`config.mk`:
```
export PLATFORM = asap7
export DESIGN_NAME = gate_test_sequencer
export DESIGN_NICKNAME = d
export VERILOG_FILES = /design/src/rtl/gate_seq_pkg.sv /design/src/rtl/gate_ref_model.sv /design/src/rtl/gate_test_sequencer.sv
export SDC_FILE = /design/constraint.sdc
export NUM_CORES = 1
export LEC_CHECK = 0
export CAP_MARGIN = 20
export CORE_MARGIN = 1
export CORE_UTILIZATION = 65
export CORNER = TC
export CTS_CLUSTER_DIAMETER = 30
export DETAILED_ROUTE_END_ITERATION = 6
export DONT_BUFFER_PORTS = 1
export GPL_TIMING_DRIVEN = 0
export PLACE_DENSITY_LB_ADDON = 0.2
export SYNTH_ARGS = -nofsm -noshare
export SYNTH_HDL_FRONTEND = slang
export SYNTH_SLANG_ARGS = --single-unit
```
`constraint.sdc`:
```
# times in ps, capacitances in fF
create_clock -name clk -period 580 [get_ports clk]
set_input_delay 116 -clock clk [delete_from_list [all_inputs] [get_ports clk]]
set_output_delay 116 -clock clk [all_outputs]
set_load 1 [all_outputs]
```
`src/rtl/gate_seq_pkg.sv`:
```
// Shared encodings for the gate test sequencer: gate modes, FSM states and the
// reserved-mode check.
package gate_seq_pkg;

   typedef enum logic [2:0] {
      MODE_INV  = 3'd0,
      MODE_AND  = 3'd1,
      MODE_OR   = 3'd2,
      MODE_NAND = 3'd3,
      MODE_NOR  = 3'd4,
      MODE_XOR  = 3'd5
   } gate_mode_e;

   typedef enum logic [2:0] {
      ST_IDLE   = 3'd0,
      ST_APPLY  = 3'd1,
      ST_SETTLE = 3'd2,
      ST_CHECK  = 3'd3,
      ST_DONE   = 3'd4
   } seq_state_e;

   function automatic logic mode_is_reserved(input logic [2:0] mode);
      return mode > 3'd5;
   endfunction

endpackage

```
`src/rtl/gate_ref_model.sv`:
```
// Combinational golden model: expected gate output for a (mode, vector) pair.
module gate_ref_model
   import gate_seq_pkg::*;
#(
   parameter int WIDTH = 2
) (
   input  logic [2:0]       mode,
   input  logic [WIDTH-1:0] vec,
   output logic             expected
);

   always_comb begin
      expected = 1'b0;
      case (mode)
         MODE_INV:  expected = ~vec[0];
         MODE_AND:  expected = &vec;
         MODE_OR:   expected = |vec;
         MODE_NAND: expected = ~&vec;
         MODE_NOR:  expected = ~|vec;
         MODE_XOR:  expected = ^vec;
         default:   expected = 1'b0;
      endcase
   end

endmodule

```
`src/rtl/gate_test_sequencer.sv`:
```
// Exhaustive gate tester: walks every input vector, waits SETTLE cycles, compares
// against gate_ref_model. Define GATE_SEQ_STOP_ON_FAIL_EN to end a run on the first mismatch.
module gate_test_sequencer
   import gate_seq_pkg::*;
#(
   parameter int WIDTH  = 2,
   parameter int SETTLE = 2
) (
   input  logic             clk,
   input  logic             rst_n,
   input  logic             start,
   input  logic [2:0]       mode,
   output logic [WIDTH-1:0] gate_in,
   input  logic             gate_out,
   output logic             busy,
   output logic             done,
   output logic             pass,
   output logic [WIDTH:0]   err_count,
   output logic [WIDTH-1:0] fail_vec
);

   localparam int EW = WIDTH + 1;
   localparam logic [WIDTH-1:0] ALL_ONES = '1;
   localparam logic [WIDTH-1:0] INV_LAST = WIDTH'(1);

   seq_state_e       state_q, state_d;
   logic [2:0]       mode_q, mode_d;
   logic [WIDTH-1:0] gate_in_q, gate_in_d;
   logic [WIDTH-1:0] fail_vec_q, fail_vec_d;
   logic [EW-1:0]    err_q, err_d;
   logic [3:0]       settle_q, settle_d;
   logic             pass_q, pass_d;
   logic             rsvd_q, rsvd_d;
   logic             expected, mismatch, last_vec;

   gate_ref_model #(.WIDTH(WIDTH)) u_ref (
      .mode     (mode_q),
      .vec      (gate_in_q),
      .expected (expected)
   );

   assign mismatch = (gate_out != expected);
   // INV only exercises bit 0, so its sweep stops at vector 1.
   assign last_vec = (gate_in_q == ((mode_q == MODE_INV) ? INV_LAST : ALL_ONES));

   always_comb begin
      state_d    = state_q;
      mode_d     = mode_q;
      gate_in_d  = gate_in_q;
      fail_vec_d = fail_vec_q;
      err_d      = err_q;
      settle_d   = settle_q;
      pass_d     = pass_q;
      rsvd_d     = rsvd_q;
      case (state_q)
         ST_IDLE: begin
            if (start) begin
               mode_d     = mode;
               err_d      = '0;
               fail_vec_d = '0;
               pass_d     = 1'b0;
               rsvd_d     = mode_is_reserved(mode);
               if (mode_is_reserved(mode)) begin
                  state_d = ST_DONE;
               end else begin
                  gate_in_d = '0;
                  state_d   = ST_APPLY;
               end
            end
         end
         ST_APPLY: begin
            settle_d = 4'(SETTLE);
            state_d  = ST_SETTLE;
         end
         ST_SETTLE: begin
            settle_d = settle_q - 4'd1;
            if (settle_q == 4'd1) state_d = ST_CHECK;
         end
         ST_CHECK: begin
            if (mismatch) begin
               err_d = err_q + EW'(1);
               if (err_q == '0) fail_vec_d = gate_in_q;
            end
`ifdef GATE_SEQ_STOP_ON_FAIL_EN
            if (mismatch || last_vec) begin
               state_d = ST_DONE;
            end else begin
               gate_in_d = gate_in_q + WIDTH'(1);
               state_d   = ST_APPLY;
            end
`else
            if (last_vec) begin
               state_d = ST_DONE;
            end else begin
               gate_in_d = gate_in_q + WIDTH'(1);
               state_d   = ST_APPLY;
            end
`endif
         end
         ST_DONE: state_d = ST_IDLE;
         default: state_d = ST_IDLE;
      endcase
      // pass is resolved on entry to DONE so it is already valid alongside the done pulse.
      if (state_d == ST_DONE && state_q != ST_DONE) pass_d = !rsvd_d && (err_d == '0);
   end

   always_ff @(posedge clk or negedge rst_n) begin
      if (!rst_n) begin
         state_q    <= ST_IDLE;
         mode_q     <= '0;
         gate_in_q  <= '0;
         fail_vec_q <= '0;
         err_q      <= '0;
         settle_q   <= '0;
         pass_q     <= 1'b0;
         rsvd_q     <= 1'b0;
      end else begin
         state_q    <= state_d;
         mode_q     <= mode_d;
         gate_in_q  <= gate_in_d;
         fail_vec_q <= fail_vec_d;
         err_q      <= err_d;
         settle_q   <= settle_d;
         pass_q     <= pass_d;
         rsvd_q     <= rsvd_d;
      end
   end

   assign gate_in   = gate_in_q;
   assign busy      = (state_q == ST_APPLY) || (state_q == ST_SETTLE) || (state_q == ST_CHECK);
   assign done      = (state_q == ST_DONE);
   assign pass      = pass_q;
   assign err_count = err_q;
   assign fail_vec  = fail_vec_q;

endmodule
```
Yosys cells after proc, flatten, opt, wreduce, memory -nomap -nowiden --
Cells that the tools add are included.
Operators by class: add/sub/neg operators 3, order comparisons 1, eq/ne operators 19, multiplexer cells 24, bitwise operators 1, reductions and logical operators 22
Operators with widths (count):
- 2-to-1 mux 3 bit | 6
- 2-to-1 mux 2 bit | 7
- equality test 3 x 2 -> 1 bit (second input constant) | 4
- equality test 3 bit (second input constant) | 4
- logical NOT 3 bit | 4
- case mux 3 bit (4 select lines) | 1
- != test 2 bit (second input constant) | 5
- case mux 2 bit (2 select lines) | 2
- case mux 4 bit (2 select lines) | 1
- AND reduction 4 bit | 2
- nonzero test 2 bit | 4
- equality test 3 x 1 -> 1 bit (second input constant) | 2
- case mux 1 bit (6 select lines) | 1
- case mux 3 bit (2 select lines) | 1
- AND reduction 2 bit | 3
- 2-to-1 mux 1 bit | 5
- equality test 4 x 1 -> 1 bit (second input constant) | 1
- subtractor 4 x 1 -> 4 bit (second input constant) | 1
- adder 3 x 1 -> 3 bit (second input constant) | 1
- > comparator 3 bit (second input constant) | 1
- logical NOT 1 bit | 3
- != test 3 bit (second input constant) | 1
- adder 2 x 1 -> 2 bit (second input constant) | 1
- equality test 2 bit | 1
- other kinds (6) | 8
Storage, ports and cells: register bits 19, bits of input ports 7, output and inout bits 10, word-level logic and storage cells 78

Longest topological paths before layout --
Gate-level depths: netlist (run 1).
depth after elaboration 9, gate-level depth with buffers 7

By module --
From an unflattened synthesis (run 1), not the netlist that was laid out.
Unflattened totals: cells, all modules 133, area total of the unflattened synthesis 17.277 um^2
Modules (own cells, without submodules):
- gate_test_sequencer | instances 1, cells each 119, area each 15.965 um^2
- gate_ref_model | instances 1, cells each 14, area each 1.312 um^2

Worst setup path after synthesis (run 1) --
OpenSTA, ideal clock, no wires.
kind register to register, from register mode_q[0], to register pass_q (netlist: pass), setup time 19.0 ps, data arrival time 282.4 ps, required time 561.0 ps, setup slack 278.6 ps, stages on the path, launching flop included 8, clock period less this slack 301.4 ps, path through DFFASRHQNx1 > AND2x2 > AO22x1 > OR3x1 > OA211x2 > OAI21x1 > OA22x2 > AO31x2
On the way: cells in the longest elaborated chain, start to end 9, elaborated cells on any way between the ends 22, classes of those cells eq/ne: 8; mux: 7; reduce/logical: 7
RTL lines:
- start: declaration | RTL line gate_test_sequencer.sv:27 | logic [2:0] mode_q, mode_d;
- start signal: assignment | RTL line gate_test_sequencer.sv:119 | mode_q <= mode_d;
- logical NOT 3 bit | RTL line gate_ref_model.sv:14, gate_test_sequencer.sv:44
- 2-to-1 mux 2 bit | RTL line gate_test_sequencer.sv:44 | assign last_vec = (gate_in_q == ((mode_q == MODE_INV) ? INV_LAST : ALL_ONES));
- equality test 2 bit | RTL line gate_test_sequencer.sv:44
- 2-to-1 mux 3 bit | RTL line gate_test_sequencer.sv:92 | if (last_vec) begin
- case mux 3 bit (4 select lines) | RTL line gate_test_sequencer.sv:55 | case (state_q)
- equality test 3 bit | RTL line gate_test_sequencer.sv:104 | if (state_d == ST_DONE && state_q != ST_DONE) pass_d = !rsvd_d && (err_d == '0);
- logical AND 1 bit | RTL line gate_test_sequencer.sv:104
- nonzero test 2 bit (no source line)
- AND reduction 2 bit (no source line)
- end signal: assignment | RTL line gate_test_sequencer.sv:124 | pass_q <= pass_d;
- end: declaration | RTL line gate_test_sequencer.sv:32 | logic pass_q, pass_d;
Parallel ways exist; a longest one is shown, timed or not. A chain may end at the register's enable or synchronous reset.

Worst setup path in the final report (run 1) --
Ends and elaborated chain as after synthesis.

==> results.tsv, run 1 <==
stage	metric	value	unit
status	status	completed	
routing	drc_errors	0	
synth	ys_seq_area_frac	0.417	
clock_tree	clkLatencyLatePin	47	ps
synth	synth.top_cell.area_share	0.417	
clock_tree	cts_setup_buffers	0	
floorplan	core-area	24.9	um^2
critical_path	endpoint_kind	flop	
synth	yosysWarnings	1	
sta	tightest_slew	63.3	ps
floorplan	die-area	51.2	um^2
power	power_switching_share	0.418	
power	seqPwrFrac	0.355	
critical_path	cp_slowest_stage_delay	88	ps
sta	finalSetupViolCount	0	
final_layout	layout-drive-gt1-share	0.268	
synth	netlist_area	17.3	um^2
critical_path	crit_arrival	354	ps
clock_tree	cts_inserted_buffers	3	
sta	maxSlewHeadroom	0.802	
sta	layout_setup_ws	257	ps
sta	finalCriticalPeriod	323	ps
clock_tree	clockBufferDepth	2	
final_layout	fillers	128	
power	intPower	117	uW
sta	setup_tns	0	ps
min_path	min_path_type	primary input to async pin	
floorplan	num_io_pins	17	
placed_design	place_ws	264	ps
final_layout	nets	161	
sta	fmax	3100	MHz
critical_path	start_kind	flop	
critical_path	slowest_stage	DFFASRHQNx1	
sta	finalCritPeriodShare	0.556	
power	p_leak	0.0139	uW
routing	avgViaCountPerCell	6.37	
clock_tree	cts_resized	0	
global_routing	grt-ovfl-total	0	
routing	dr.pass1.iters	2	
final_layout	num_antenna_cells	0	
synth	synth_area_leaders	DFFASRHQNx1, AO21x1, INVx1, AND2x2, OA211x2	
clock_tree	htreeDepth	1	
synth	ys_async_sr_fraction	1.00	
flow_run	cap_violations	0	
global_routing	grt_pass1_vias	1147	
sta	fin_skew	3.70	ps
critical_path	cp_max_fo	7	
sta	rsz0062_at_grt	no	
clock_tree	cts_tree	done	
synth	synthFlopType	DFFASRHQNx1	
floorplan	start_util	0.694	
synth	avgSynthCellArea	0.132	um^2
clock_tree	path_clk_slew	33	ps
floorplan	die_h	7.16	um
clock_tree	cts.sinks	19	
routing	drt-initial-drc-count	26	
critical_path	critical_path.top_delay_family	compound AO/OA/AOI/OAI gates	
placed_design	place.gp.congestion	0.485	
clock_tree	ctsHoldBuffers	0	
power	comb_power_share	0.522	
sta	maxSlewViolCount	0	
sta	timing_hold_violations_final	0	
critical_path	worstSetupPathType	flop to flop	
power	p_switching	84.3	uW
routing	wl	286	um
critical_path	cp.required	611	ps
synth	yosys.area.top_type	DFFASRHQNx1	
placed_design	dp_hpwl	234	um
final_layout	area.growth.synth_to_final	13.1	%
critical_path	path_cells	AND2x2 > AO22x1 > OR3x1 > OA211x2 > OAI21x1 > OA22x2 > AO31x2	
global_routing	grt_max_degree	20	
synth	syn_inst	131	
floorplan	fp.dieW	7.16	um
global_routing	grt_pass1_wl	478	um
routing	postRouteAntennaNets	0	
power	peakVddDrop	4.78	mV
clock_tree	root_buffer	BUFx2	
placed_design	io_buffer_count	0	
global_routing	grt_usage	0.0737	
power	power_frac_clock	0.123	
routing	routedWlPerCell	1.51	um
critical_path	path_buf_inv	0	
power	p_per_area	10300	nW/um^2
synth	synth_seq_cells	19	
synth	synth_cell_types	28	
routing	vias	1203	
floorplan	rows	18	
cell families (layout without fill, tap and decap cells):
logic type,Yosys count,after routing,share of synthesized area
other,1,19,0.00253
buffers and inverters,26,30,0.0801
AND/OR/NAND/NOR,43,43,0.228
flip-flops,19,19,0.417
XOR/XNOR,3,3,0.0278
AO/OA/AOI/OAI,39,39,0.245
sequential cells by signal, indices dropped and copies added (netlist names):
name	flops
err_count	3
fail_vec	2
gate_in	2
mode_q	3
pass	1
rsvd_q	1
settle_q	4
state_q	3
metrics by stage:
step | hold slack [ps] | utilization | total power (uW) | area (um^2) | instances
after global routing | 37.6 | 0.784 | 209 | 19.6 | 189
after global placement | 55.3 | 0.767 | 175 | 19.1 | 185
after CTS | 40.9 | 0.784 | 202 | 19.6 | 189
after detailed placement | 58.1 | 0.767 | 178 | 19.1 | 185
final | 40.4 | 0.784 | 202 | 19.6 | 189
after floorplan | 54.0 | - | 167 | 18.1 | 149
path summary, 6_finish.rpt:
path	startpoint	to	slack (ps)	cells after the start
worst max-delay path	mode_q[0]	pass	257	7
worst min-delay path	rst_n	fail_vec[0]	40	0
worst max register to register	mode_q[0]	pass	257	7
worst min register to register	rsvd_q	rsvd_q	56	1
max in group asynchronous	rst_n	fail_vec[0]	525	0
min in group clk	rsvd_q	rsvd_q	56	1
routing by layer:
metal,vias up,part of all wire,GRT usage,wire (um)
M7,-,0,0,0
M4,11,0.094,0.0256,27
M5,0,0.031,0.0262,9
M2,660,0.34,0.143,97
M1,470,-,-,-
M3,62,0.53,0.164,152
M6,0,0,0,0
Yosys cell counts (2+ instances only):
cell type     n
AO22x1        2
INVx1        22
INVx5         2
XNOR2x2       2
NAND2x1       4
OR2x2         3
OA21x2        7
NOR2x1        5
OA211x2       7
AND4x1        2
OR4x1         3
DFFASRHQNx1  19
AO21x1       14
AND3x1        8
AND2x2       10
OR3x1         6
OAI21x1       4
placed cells by master (no fill, tap or decap), types with 5 or more instances in the layout:
master,synthesis,final
INVx1,22,22
DFFASRHQNx1,19,19
TIEHIx1,1,19
AO21x1,14,14
AND2x2,10,10
AND3x1,8,8
OA21x2,7,7
OA211x2,7,7
OR3x1,6,6
NOR2x1,5,5
layout make-up:
type	instances	area, um^2	area share
multi-input combinational	85	8.66	0.443
sequential	19	7.20	0.368
inverter	25	1.24	0.0634
tap	36	1.05	0.0537
tie	19	0.831	0.0425
clock buffer	4	0.423	0.0216
buffer	1	0.146	0.00746
worst register-to-register path, stage delays in order (launching register included):
cell         delay, ps
DFFASRHQNx1         88
AND2x2              35
AO22x1              30
OR3x1               38
OA211x2             41
OAI21x1             24
OA22x2              30
AO31x2              22
power by group through the flow:
stage	sequential [uW]	combinational, uW	clock (uW)
floorplan	70.3	96.2	0
global placement	71.9	103	0
detailed placement	72.7	105	0
CTS	71.5	105	24.9
global route	72.6	110	26.2
finish	71.6	105	24.9
Power figures use the tool's default switching activity.
==> run 2, diff against run 1 <==
--- a/config.mk
+++ b/config.mk
@@ -7,7 +7,7 @@
 export LEC_CHECK = 0
 export CAP_MARGIN = 20
 export CORE_MARGIN = 1
-export CORE_UTILIZATION = 65
+export CORE_UTILIZATION = 62
 export CORNER = TC
 export CTS_CLUSTER_DIAMETER = 30
 export DETAILED_ROUTE_END_ITERATION = 6
==> constraint.sdc (replaced) <==
# times in ps, capacitances in fF
create_clock -name clk -period 310 [get_ports clk]
set_input_delay 62 -clock clk [delete_from_list [all_inputs] [get_ports clk]]
set_output_delay 62 -clock clk [all_outputs]
set_load 1 [all_outputs]
==> results.tsv, run 2 (same netlist as run 1, synthesis figures left out) <==
stage	metric	value	unit
sta	tightest_slew	78.4	ps
final_layout	num_antenna_cells	0	
final_layout	nets	167	
floorplan	num_io_pins	17	
min_path	min_path_type	primary input to flop	
sta	fin_skew	4.62	ps
global_routing	grt_pass1_wl	538	um
floorplan	rows	19	
critical_path	slowest_stage	DFFASRHQNx1	
placed_design	place_ws	-10.9	ps
min_path	min_path_cells	1	
sta	finalCritPeriodShare	0.999	
sta	timing_hold_violations_final	0	
clock_tree	clockBufferDepth	2	
floorplan	die_h	7.28	um
power	power_frac_clock	0.118	
critical_path	cp_slowest_stage_delay	86	ps
placed_design	io_buffer_count	0	
floorplan	core-area	26.9	um^2
power	p_per_area	19600	nW/um^2
critical_path	cp.required	345	ps
clock_tree	path_clk_slew	34	ps
clock_tree	cts_tree	done	
sta	maxSlewHeadroom	0.755	
power	power_switching_share	0.417	
routing	routedWlPerCell	1.61	um
critical_path	start_kind	flop	
final_layout	layout-drive-gt1-share	0.296	
routing	m3WireLength	166	um
critical_path	crit_arrival	344	ps
final_layout	layout_common_cells	INVx1, DFFASRHQNx1, TIEHIx1	
power	p_switching	164	uW
power	intPower	230	uW
sta	setup_tns	0	ps
routing	wl_m4	38	um
critical_path	critical_path.top_delay_family	compound AO/OA/AOI/OAI gates	
placed_design	dpl_cell_area	19.2	um^2
placed_design	dp_hpwl	243	um
power	comb_power_share	0.549	
placed_design	dp_cells	187	
critical_path	cp_max_fo	6	
min_path	min-delay-start	mode[0]	
critical_path	rr_endpoint	pass	
min_path	hold_end	mode_q[0]	
critical_path	rrSetupSlack	0.4	ps
final_layout	fin_cells	197	
power	seqPwrFrac	0.332	
critical_path	reg2reg_from	gate_in[1]	
critical_path	path_cells	INVx5 > OA211x2 > OR3x1 > OA211x2 > OAI21x1 > OA22x2 > AO31x2	
global_routing	grt_usage	0.0803	
clock_tree	cts_inserted_buffers	3	
routing	wl	317	um
clock_tree	root_buffer	BUFx2	
critical_path	worstSetupPathType	flop to flop	
clock_tree	cts.sinks	19	
sta	rsz0062_at_grt	yes	
sta	finalCriticalPeriod	310	ps
final_layout	regMostFlops	settle_q	
routing	drt-initial-drc-count	14	
floorplan	start_util	0.644	
routing	vias	1258	
placed_design	place.gp.congestion	0.501	
routing	dr.pass1.iters	3	
final_layout	fin_area	20.1	um^2
status	status	completed	
critical_path	endpoint_kind	flop	
sta	fmax	3230	MHz
global_routing	grt_pass1_vias	1237	
floorplan	die-area	53.0	um^2
sta	layout_setup_ws	0.373	ps
clock_tree	clkLatencyLatePin	47	ps
final_layout	area.growth.synth_to_final	16.4	%
routing	drt-m2-wl	99	um
power	peakVddDrop	10.2	mV
final_layout	final_common_cell	INVx1	
clock_tree	htreeDepth	1	
global_routing	grt_max_degree	20	
global_routing	grt-ovfl-total	0	
sta	finalSetupViolCount	0	
routing	avgViaCountPerCell	6.39	
power	p_leak	0.0146	uW
flow_run	cap_violations	0	
critical_path	crit_top_cell	OA211x2	
final_layout	largest_register_ffs	4	
routing	drc_errors	0	
critical_path	reg2regPathDepth	7	
routing	postRouteAntennaNets	0	
sta	maxSlewViolCount	0	
critical_path	path_buf_inv	1	
clock_tree	cts_resized	0	
floorplan	fp.dieW	7.28	um
-- run 2: layout make-up --
cell class / instances / area, um^2
Multi-Input combinational cell: 85 / 8.66
Sequential cell: 19 / 7.20
Fill cell: 146 / 6.75
Inverter: 25 / 1.24
Tap cell: 38 / 1.11
Tie cell: 19 / 0.831
Timing Repair Buffer: 6 / 0.510
Clock buffer: 4 / 0.423
Buffer: 1 / 0.146
-- run 2: worst max-delay path by stage --
stage,to,slack [ps],start,cells after the start
after floorplan,pass,9,mode_q[0],7
after global placement,pass,-7,mode_q[0],7
after detailed placement,pass,-11,mode_q[0],7
after CTS,pass,2,gate_in[0],7
after global routing,pass,-6,gate_in[1],7
final,pass,0.4,gate_in[1],7
-- run 2: per-stage QoR --
| step | total power [uW] | utilization | hold slack [ps] |
|---|---|---|---|
| final | 394 | 0.749 | 14.3 |
| after floorplan | 312 | - | 40.8 |
| after global routing | 408 | 0.749 | 10.9 |
| after detailed placement | 334 | 0.714 | 41.1 |
| after CTS | 391 | 0.746 | 13.2 |
| after global placement | 328 | 0.714 | 41.2 |
-- run 2: repair_timing --
item                                    in CTS  in global routing
cloned                                       0                  0
endpoints found under the setup margin       4                  4
hold buffers                                 1                  0
pin swaps                                    1                  1
setup buffers                                4                  1
endpoints found under the hold margin       19                  0
-- run 2: layer usage --
layer | track usage | up-vias | part of all wire
M1 | - | 482 | -
M5 | 0.0291 | 0 | 0.041
M4 | 0.0268 | 17 | 0.12
M7 | 0 | - | 0
M6 | 0 | 0 | 0
M3 | 0.177 | 81 | 0.52
M2 | 0.158 | 678 | 0.31
-- run 2: power groups by stage --
stage | Clock [uW] | Combinational (uW) | Sequential [uW]
after floorplan | 0 | 180 | 131
after global placement | 0 | 194 | 135
after detailed placement | 0 | 197 | 136
after CTS | 46.8 | 213 | 131
after global routing | 49.4 | 226 | 133
final | 46.5 | 216 | 131
